`config.mk`:
```
export PLATFORM = ihp-sg13g2
export DESIGN_NAME = fetch_prefetch_buffer
export DESIGN_NICKNAME = d
export VERILOG_FILES = /design/src/rtl/fetch_prefetch_buffer_pkg.sv /design/src/rtl/sync_fifo.sv /design/src/rtl/fetch_prefetch_buffer.sv
export SDC_FILE = /design/constraint.sdc
export NUM_CORES = 1
export LEC_CHECK = 0
export BUFFER_PORTS_ARGS = -buffer_cell sg13g2_buf_2
export CORE_MARGIN = 35
export CORE_UTILIZATION = 35
export DETAILED_ROUTE_END_ITERATION = 8
export RECOVER_POWER = 50
export REMOVE_ABC_BUFFERS = 1
export SYNTH_ARGS = -nofsm -noshare
export SYNTH_HDL_FRONTEND = slang
export SYNTH_SLANG_ARGS = --single-unit
```
`constraint.sdc`:
```
create_clock -name clk -period 1.4 [get_ports clk]
set_input_delay 0.28 -clock clk [delete_from_list [all_inputs] [get_ports clk]]
set_output_delay 0.28 -clock clk [all_outputs]
set_load 0.01 [all_outputs]
```
`src/rtl/fetch_prefetch_buffer_pkg.sv`:
```
// Shared fetch-path definitions: word size, NOP encoding and the buffered entry layout.
// Imported by the prefetch buffer top and by anything that unpacks its FIFO entries.
package fetch_prefetch_buffer_pkg;

    localparam int XLEN        = 32;
    localparam int INSTR_BYTES = 4;
    localparam logic [XLEN-1:0] NOP_INSTR = 32'h0000_0013;

    typedef struct packed {
        logic [XLEN-1:0] instr;
        logic [XLEN-1:0] pc;
    } fetch_entry_t;

    function automatic logic [XLEN-1:0] align_word(input logic [XLEN-1:0] addr);
        return addr & ~(XLEN'(INSTR_BYTES - 1));
    endfunction

endpackage

```
`src/rtl/sync_fifo.sv`:
```
// Small synchronous FIFO with flush; occupancy is a separate counter so full and empty
// are distinguishable while the pointers simply wrap.
module sync_fifo #(
    parameter int WIDTH = 64,
    parameter int DEPTH = 4
) (
    input  logic                         clk,
    input  logic                         rst_n,
    input  logic                         push,
    input  logic                         pop,
    input  logic                         flush,
    input  logic [WIDTH-1:0]             wdata,
    output logic [WIDTH-1:0]             rdata,
    output logic [$clog2(DEPTH+1)-1:0]   occupancy
);

    localparam int PTR_W = $clog2(DEPTH);
    localparam int OCC_W = $clog2(DEPTH + 1);
    localparam logic [OCC_W-1:0] FULL_OCC = OCC_W'(DEPTH);

    logic [WIDTH-1:0] mem_q [DEPTH];
    logic [PTR_W-1:0] wr_ptr_q, wr_ptr_d;
    logic [PTR_W-1:0] rd_ptr_q, rd_ptr_d;
    logic [OCC_W-1:0] occ_q, occ_d;
    logic             push_en;
    logic             pop_en;

    // Flush wins over both push and pop issued in the same cycle.
    assign push_en = push && !flush && (occ_q != FULL_OCC);
    assign pop_en  = pop && !flush && (occ_q != '0);

    always_comb begin
        wr_ptr_d = wr_ptr_q;
        rd_ptr_d = rd_ptr_q;
        occ_d    = occ_q;
        if (flush) begin
            wr_ptr_d = '0;
            rd_ptr_d = '0;
            occ_d    = '0;
        end else begin
            if (push_en) wr_ptr_d = wr_ptr_q + PTR_W'(1);
            if (pop_en)  rd_ptr_d = rd_ptr_q + PTR_W'(1);
            case ({push_en, pop_en})
                2'b10:   occ_d = occ_q + OCC_W'(1);
                2'b01:   occ_d = occ_q - OCC_W'(1);
                default: occ_d = occ_q;
            endcase
        end
    end

    always_ff @(posedge clk) begin
        if (!rst_n) begin
            wr_ptr_q <= '0;
            rd_ptr_q <= '0;
            occ_q    <= '0;
        end else begin
            wr_ptr_q <= wr_ptr_d;
            rd_ptr_q <= rd_ptr_d;
            occ_q    <= occ_d;
        end
    end

    always_ff @(posedge clk) begin
        if (push_en) mem_q[wr_ptr_q] <= wdata;
    end

    assign rdata     = mem_q[rd_ptr_q];
    assign occupancy = occ_q;

endmodule

```
`src/rtl/fetch_prefetch_buffer.sv`:
```
// Instruction-fetch front end: issues sequential imem reads, buffers returned words with
// their PC, hands them to decode over valid/ready, and flushes/restarts on redirect.
module fetch_prefetch_buffer
    import fetch_prefetch_buffer_pkg::*;
#(
    parameter int              DEPTH    = 4,
    parameter logic [XLEN-1:0] RESET_PC = 32'h0000_0000
) (
    input  logic                         clk,
    input  logic                         rst_n,
    output logic                         imem_req,
    output logic [XLEN-1:0]              imem_addr,
    input  logic [XLEN-1:0]              imem_rdata,
    input  logic                         redirect_valid,
    input  logic [XLEN-1:0]              redirect_pc,
    output logic                         out_valid,
    output logic [XLEN-1:0]              out_instr,
    output logic [XLEN-1:0]              out_pc,
    input  logic                         out_ready,
    output logic [$clog2(DEPTH+1)-1:0]   occupancy
);

    localparam int OCC_W = $clog2(DEPTH + 1);
    localparam int OCC_X = OCC_W + 1;
    localparam logic [OCC_W:0] DEPTH_X = OCC_X'(DEPTH);

    logic [XLEN-1:0]   fetch_pc_q, fetch_pc_d;
    logic [XLEN-1:0]   inflight_pc_q, inflight_pc_d;
    logic              inflight_q, inflight_d;
    logic              issue;
    logic              push;
    logic              pop;
    logic [OCC_W:0]    credit_used;
    logic [OCC_W-1:0]  occ;
    fetch_entry_t      wr_entry;
    fetch_entry_t      head_entry;
    logic [2*XLEN-1:0] wr_data;
    logic [2*XLEN-1:0] rd_data;

    // An outstanding fetch reserves a slot; a same-cycle pop earns no credit.
    assign credit_used = {1'b0, occ} + {{OCC_W{1'b0}}, inflight_q};
    assign issue       = rst_n && !redirect_valid && (credit_used < DEPTH_X);
    assign imem_req    = issue;
    assign imem_addr   = fetch_pc_q;

    assign push = inflight_q && !redirect_valid;
    assign pop  = out_valid && out_ready;

    assign wr_entry.instr = imem_rdata;
    assign wr_entry.pc    = inflight_pc_q;
    assign wr_data        = wr_entry;
    assign head_entry     = rd_data;

    sync_fifo #(
        .WIDTH (2 * XLEN),
        .DEPTH (DEPTH)
    ) u_fifo (
        .clk       (clk),
        .rst_n     (rst_n),
        .push      (push),
        .pop       (pop),
        .flush     (redirect_valid),
        .wdata     (wr_data),
        .rdata     (rd_data),
        .occupancy (occ)
    );

    // Head fields read as zero when empty so stale storage never leaks out.
    assign out_valid = (occ != '0);
    assign out_instr = out_valid ? head_entry.instr : '0;
    assign out_pc    = out_valid ? head_entry.pc : '0;
    assign occupancy = occ;

    always_comb begin
        fetch_pc_d    = fetch_pc_q;
        inflight_pc_d = inflight_pc_q;
        inflight_d    = 1'b0;
        if (redirect_valid) begin
            fetch_pc_d = align_word(redirect_pc);
        end else if (issue) begin
            fetch_pc_d    = fetch_pc_q + XLEN'(INSTR_BYTES);
            inflight_pc_d = fetch_pc_q;
            inflight_d    = 1'b1;
        end
    end

    always_ff @(posedge clk) begin
        if (!rst_n) begin
            fetch_pc_q    <= RESET_PC;
            inflight_pc_q <= '0;
            inflight_q    <= 1'b0;
        end else begin
            fetch_pc_q    <= fetch_pc_d;
            inflight_pc_q <= inflight_pc_d;
            inflight_q    <= inflight_d;
        end
    end

endmodule

```
==> flow_metrics.tcl, run 1 <==
set metrics [dict create \
    post_synth.cell_area_avg_um2 24.43 \
    ys_seq_area_share_pct 57.93 \
    clk_pin_slew_ns 0.03 \
    wl_metal4_um 805 \
    synthTopCellsByCount "318 x dfrbpq_1, 256 x mux2_1, 76 x nand2_1" \
    period_share_pct 105.4 \
    hpwl_um 43170 \
    holdCritPathClass "in -> reg" \
    period_needed_ns 1.476 \
    synth_area_leaders "dfrbpq_1 58%, mux2_1 17%, mux4_1 8.8%" \
    violations "negative setup slack" \
    syn_inst 1101 \
    max_freq_mhz 677.7 \
    via_per_inst 5.640 \
    status "finished, violations left" \
    setup_viol 58 \
    powerDensity_nw_per_um2 615.3 \
    seq_area_um2 15590 \
    antenna_cells 0 \
    finalClockSkew_ns 0.009001 \
    yosysTopAreaCellShare_pct 57.93 \
    globalRoute.totalOverflow 0 \
    cp_common_cell "buf_2" \
    track_usage_pct 5.866 \
    holdPathStages 3 \
    clock_latency_ns 0.32 \
    crit_chain "buf_8 -> buf_16 -> buf_2 -> mux4_1 -> nor2b_1 -> buf_2" \
    nets 1794 \
    die_width_um 347.2 \
    fin_util_pct 45.91 \
    slowest_stage "mux4_1" \
    fp-row-count 72 \
    ff2ff_path_depth 8 \
    area.growth.synth_to_final_pct 28.69 \
    synth_warnings 1 \
    cts_buffers 49 \
    drv_fanout 0 \
    postRouteAntennaNets 0 \
    peakVddDrop_mv 8.594 \
    ios 169 \
    initial_core_util_pct 35.68 \
    layout-drive-gt1-share_pct 18.43 \
    synth_flop_cell "dfrbpq_1" \
    cts_max_path_buffers 3 \
    yosysMostFrequentCell "dfrbpq_1" \
    max_slew_margin_pct 89.78 \
    nWellTaps 0 \
    multi_input_area_um2 10460 \
    hold_start "redirect_pc[24]" \
    first_pass_iters 5 \
    end_kind "output port" \
    ctsRootBufferMaster "buf_8" \
    worstSetupPathType "reg -> out" \
    numPortBuffers 162 \
    fin_ws_ns -0.07554 \
    r2r_slack_ns 0 \
    htree_levels 3 \
    gp_congestion 0.5505 \
    die_area_um2 120500 \
    required_ns 1.12 \
    crit_arrival_ns 1.20 \
    tightest_slew_ns 0.2562 \
    final_max_slew_viol_count 0 \
    power.total_mw 21.29 \
    crit-reg2reg-launch "inflight_q$_SDFF_PP0_" \
    grt_first_pass_wirelength_um 82190 \
    wirelength_um 54780 \
    holdPathEnd "imem_addr[24]$_SDFFE_PN0P_" \
    wl_per_cell_um 31.76 \
    rsz0062_at_grt "yes" \
    start_kind "flip-flop" \
    ys_ff_latch 318 \
    drv_cap 0 \
    cp_slowest_stage_delay_ns 0.24 \
    r2r_end "u_fifo.mem_q[0][19]$_DFFE_PP_" \
    die_height_um 347.2 \
    vias 9729 \
    ys_types 38 \
    post-route-drc-count 0 \
    hold_viol_final 0 \
    crit_fanout 8 \
    drt-initial-drc-count 406 \
    grt_pass1_vias 10760 \
    wl_metal3_um 25980 \
    antenna_found_initial 0 \
    coreArea_um2 75380 \
    synth_area_um2 26890 \
    synth_top_area_cell "dfrbpq_1" \
    cts_tree "done" \
    drt-metal2-wl_um 27990 \
    leakage_nw 2790 \
    grt_max_degree 9 \
    clock_sinks 318 \
    fill_cells 4247 \
]
worst max-delay path: cells and delay by family (launching register included):
family	cells	cell delay, ns
simple gates	1	0.08
flops	1	0.20
mux	1	0.24
buf+inv	4	0.35
layer usage:
| metal | GRT usage, % | part of all wire, % | vias to the layer above |
|---|---|---|---|
| Metal1 | - | - | 5213 |
| Metal2 | 13.40 | 51 | 4399 |
| Metal3 | 10.26 | 47 | 117 |
| Metal4 | 0.05843 | 1.5 | 0 |
| Metal5 | 0 | 0 | - |
final cells by class:
| class | count | area share (%) |
|---|---|---|
| flip-flops and latches | 318 | 45.04 |
| multi-input cells | 678 | 30.23 |
| repair buffers | 348 | 11.95 |
| tie cells | 322 | 6.753 |
| clock buffers | 49 | 5.856 |
| inverters | 9 | 0.1416 |
| clock inverters | 1 | 0.02097 |
worst max-delay path by stage:
| stage | slack, ns | end |
|---|---|---|
| 6_report | -0.08 | out_instr[27] |
| 3_3_place_gp | -0.01 | u_fifo.mem_q[1][13]$_DFFE_PP_ |
| 3_5_place_dp | -0.27 | u_fifo.mem_q[0][19]$_DFFE_PP_ |
| 2_1_floorplan | -1.57 | u_fifo.mem_q[1][10]$_DFFE_PP_ |
| 5_1_grt | -0.19 | out_instr[14] |
| 4_1_cts | -0.13 | out_instr[22] |
per-stage QoR:
step                std cells  setup WS (ns)  hold WS, ns  setup TNS, ns  cell area (µm²)
floorplan                1327         -1.566       0.2992        -527.55            28320
global placement         1660       -0.01326       0.3076        -0.1130            32010
detailed placement       1661        -0.2741       0.3092         -2.280            32020
CTS                      1718        -0.1329       0.1061         -6.061            34550
global route             1725        -0.1941       0.1059         -31.07            34610
finish                   1725       -0.07554       0.1535         -2.177            34610
repair_timing:
item	CTS	global route
hold buffers	0	0
pin swaps	3	3
hold endpoints to repair	0	0
gates resized for setup	65	22
setup buffers	7	7
cloned	0	0
setup endpoints to repair	72	200
layout by cell type, fill, tap and decap left out, drive strengths merged, types with 2 or more instances in the layout:
| cell | netlist | routed |
|---|---|---|
| o21ai | 14 | 14 |
| dfrbpq | 318 | 318 |
| nand4 | 19 | 19 |
| a221oi | 9 | 9 |
| nor3 | 10 | 10 |
| a21o | 3 | 3 |
| tielo | 1 | 4 |
| mux4 | 62 | 62 |
| nor4 | 2 | 2 |
| nand2b | 12 | 12 |
| tiehi | 1 | 318 |
| and2 | 12 | 12 |
| and3 | 8 | 8 |
| buf | 94 | 397 |
| nor2b | 68 | 68 |
| mux2 | 256 | 256 |
| a22oi | 9 | 9 |
| nand3b | 2 | 2 |
| inv | 9 | 10 |
| xor2 | 5 | 5 |
| nor2 | 25 | 25 |
| and4 | 5 | 5 |
| nand2 | 76 | 76 |
| nand3 | 19 | 19 |
| a21oi | 58 | 58 |
report_power, final:
part           switching, mW  internal [mW]
clock                   2.61           4.61
sequential             0.154           12.8
combinational          0.467          0.651
total                   3.23           18.1
logic make-up (layout without fill, tap and decap cells):
group | after synthesis | in the layout | synth area share (%)
mux | 318 | 318 | 26.06
flops | 318 | 318 | 57.93
simple gates | 261 | 261 | 8.643
buf+inv | 103 | 407 | 3.535
compound gates | 93 | 93 | 3.460
xor+xnor | 6 | 6 | 0.3238
other cells | 2 | 322 | 0.05397
sequential cells by signal, indices dropped and copies added (netlist names), named ones only:
name              count
imem_addr            30
u_fifo.rd_ptr_q       2
u_fifo.wr_ptr_q       2
inflight_q            1
u_fifo.occupancy      3
inflight_pc_q        30
u_fifo.mem_q        248
Note: power is estimated with default switching activity, not from simulation.
==> run 2: changes to the inputs <==
--- a/config.mk
+++ b/config.mk
@@ -7,8 +7,9 @@
 export LEC_CHECK = 0
 export BUFFER_PORTS_ARGS = -buffer_cell sg13g2_buf_2
 export CORE_MARGIN = 35
-export CORE_UTILIZATION = 35
+export CORE_UTILIZATION = 58
 export DETAILED_ROUTE_END_ITERATION = 8
+export PLACE_DENSITY = 0.82
 export RECOVER_POWER = 50
 export REMOVE_ABC_BUFFERS = 1
 export SYNTH_ARGS = -nofsm -noshare
==> run 2 against run 1 <==
Die area decreased by 32%. Total power shrank 0.29%. Core utilization is 31 points higher. Worst setup slack improved by 0.00052 ns. Register-to-register slack lost 0.04 ns. Cell count is 1.0% higher. Worst hold slack got worse by 0.0013 ns. The flow still finishes with violations (negative setup slack).
==> flow_metrics.tcl, run 2 (synthesis results as in run 1) <==
set metrics [dict create \
    post-route-drc-count 0 \
    rsz0062_at_grt "yes" \
    ios 169 \
    cts_tree "done" \
    multi_input_area_um2 10460 \
    powerDensity_nw_per_um2 608.8 \
    antenna_cells 0 \
    first_pass_iters 5 \
    die_height_um 285.3 \
    nWellTaps 0 \
    required_ns 1.12 \
    drt-initial-drc-count 553 \
    grt_pass1_vias 10690 \
    finalClockSkew_ns 0.006247 \
    htree_levels 3 \
    drv_cap 0 \
    crit_cells 6 \
    drv_fanout 0 \
    crit_chain "buf_8 -> buf_16 -> buf_16 -> mux4_1 -> nor2b_2 -> buf_2" \
    max_freq_mhz 678.0 \
    start_kind "flip-flop" \
    ff2ff_path_depth 9 \
    crit_arrival_ns 1.20 \
    antenna_found_initial 0 \
    crit_fanout 6 \
    period_share_pct 105.4 \
    seqPwrFrac_pct 61.0 \
    clock_latency_ns 0.30 \
    peakVddDrop_mv 8.932 \
    vias 10210 \
    p_int_mw 18.06 \
    layout-drive-gt1-share_pct 18.30 \
    die_area_um2 81410 \
    track_usage_pct 8.519 \
    cp_slowest_stage_delay_ns 0.21 \
    tightest_slew_ns 0.3803 \
    end_kind "output port" \
    p_clk_share_pct 33.6 \
    holdPathStages 3 \
    nets 1812 \
    slowest_stage "dfrbpq_2" \
    layout_common_cells "318 x tiehi, 313 x dfrbpq_1, 256 x mux2_1" \
    gp_congestion 0.5584 \
    period_needed_ns 1.475 \
    grt_max_degree 9 \
    cts_hold_buffers 0 \
    final_max_slew_viol_count 0 \
    hpwl_um 42080 \
    die_width_um 285.3 \
    grt_first_pass_wirelength_um 81010 \
    violations "negative setup slack" \
    fin_ws_ns -0.07502 \
    switching_share_pct 14.93 \
    via_per_inst 5.860 \
    clk_pin_slew_ns 0.03 \
    postRouteAntennaNets 0 \
    largest_register_ffs 248 \
    initial_core_util_pct 59.08 \
    cts_max_path_buffers 3 \
    fin_setup_tns_ns -2.409 \
    power_frac_comb_pct 5.4 \
    hold_slack_ns 0.1522 \
    area.growth.synth_to_final_pct 29.67 \
    max_slew_margin_pct 84.83 \
    worstSetupPathType "reg -> out" \
    power.net_switching_mw 3.169 \
    ctsRootBufferMaster "buf_8" \
    leakage_nw 954.5 \
    clock_sinks 318 \
    globalRoute.totalOverflow 0 \
    path_delay_family "buffers and inverters" \
    coreArea_um2 45520 \
    wirelength_um 54880 \
    numPortBuffers 162 \
    fill_cells 1718 \
    setup_viol 63 \
    top_register "u_fifo.mem_q" \
    fp-row-count 56 \
    cts_buffers 49 \
    status "finished, violations left" \
    cp_num_buf_inv 4 \
    seq_area_um2 15590 \
    holdCritPathClass "in -> reg" \
    wl_per_cell_um 31.48 \
    hold_viol_final 0 \
    cp_common_cell "buf_16" \
    layout_commonest_cell "tiehi" \
]
==> run 2: cell count changes in the layout (fill, tap and decap cells not counted), sizes merged <==
| cell | delta |
|---|---|
| buf | +18 |
==> run 2: metal layers <==
metal | wire, µm | GRT usage (%) | vias up
Metal1 | - | - | 5259
Metal2 | 29830 | 21.57 | 4711
Metal3 | 23600 | 13.14 | 244
Metal4 | 1445 | 0.2354 | 0
Metal5 | 0 | 0 | -
==> run 2: cell type report <==
| cell class | count | share of cell area [%] |
|---|---|---|
| Clock buffer | 49 | 5.812 |
| Inverter | 9 | 0.1405 |
| Multi-Input combinational cell | 678 | 30.00 |
| Clock inverter | 1 | 0.02081 |
| Timing Repair Buffer | 366 | 12.63 |
| Tie cell | 322 | 6.701 |
| Sequential cell | 318 | 44.70 |
==> run 2: per-stage QoR <==
| stage | power, mW | instance area, µm² | std cells | setup WS [ns] | util [%] |
|---|---|---|---|---|---|
| 2_1_floorplan | 13.73 | 28320 | 1327 | -1.566 | - |
| 6_report | 21.23 | 34870 | 1743 | -0.07502 | 76.61 |
| 4_1_cts | 21.22 | 34430 | 1726 | -0.09064 | 75.63 |
| 3_3_place_gp | 14.07 | 31770 | 1661 | -0.02987 | 69.80 |
| 3_5_place_dp | 14.12 | 31770 | 1661 | -0.1041 | 69.80 |
| 5_1_grt | 21.69 | 34870 | 1743 | -0.1520 | 76.61 |
==> run 2: worst paths after layout <==
kind | to | slack, ns | start
worst max register to register | inflight_pc_q[4]$_SDFFE_PN0P_ | -0.04 | u_fifo.occupancy[1]$_SDFFE_PP0P_
worst max-delay path | out_pc[3] | -0.08 | flip-flop
worst min-delay path | imem_addr[29]$_SDFFE_PN0P_ | 0.15 | redirect_pc[29]
worst min register to register | u_fifo.mem_q[2][15]$_DFFE_PP_ | 0.31 | u_fifo.mem_q[2][15]$_DFFE_PP_
==> run 2: timing repair <==
action / CTS / global route
endpoints found under the setup margin: 66 / 109
pin swaps: 2 / 11
setup buffers: 15 / 17
gates resized for setup: 57 / 56
==> run 2: tightest hold or removal path: stages <==
cell	delay, ns
buf_2	0.06
nand3_1	0.04
nand2_1	0.04
==> run 2: power by group through the flow <==
stage	combinational, mW	sequential, mW	clock, mW
2_1_floorplan	0.717	13.0	0
3_3_place_gp	1.04	13.0	0
6_report	1.14	13.0	7.13
5_1_grt	1.23	13.0	7.48
4_1_cts	1.09	13.0	7.18
3_5_place_dp	1.07	13.1	0
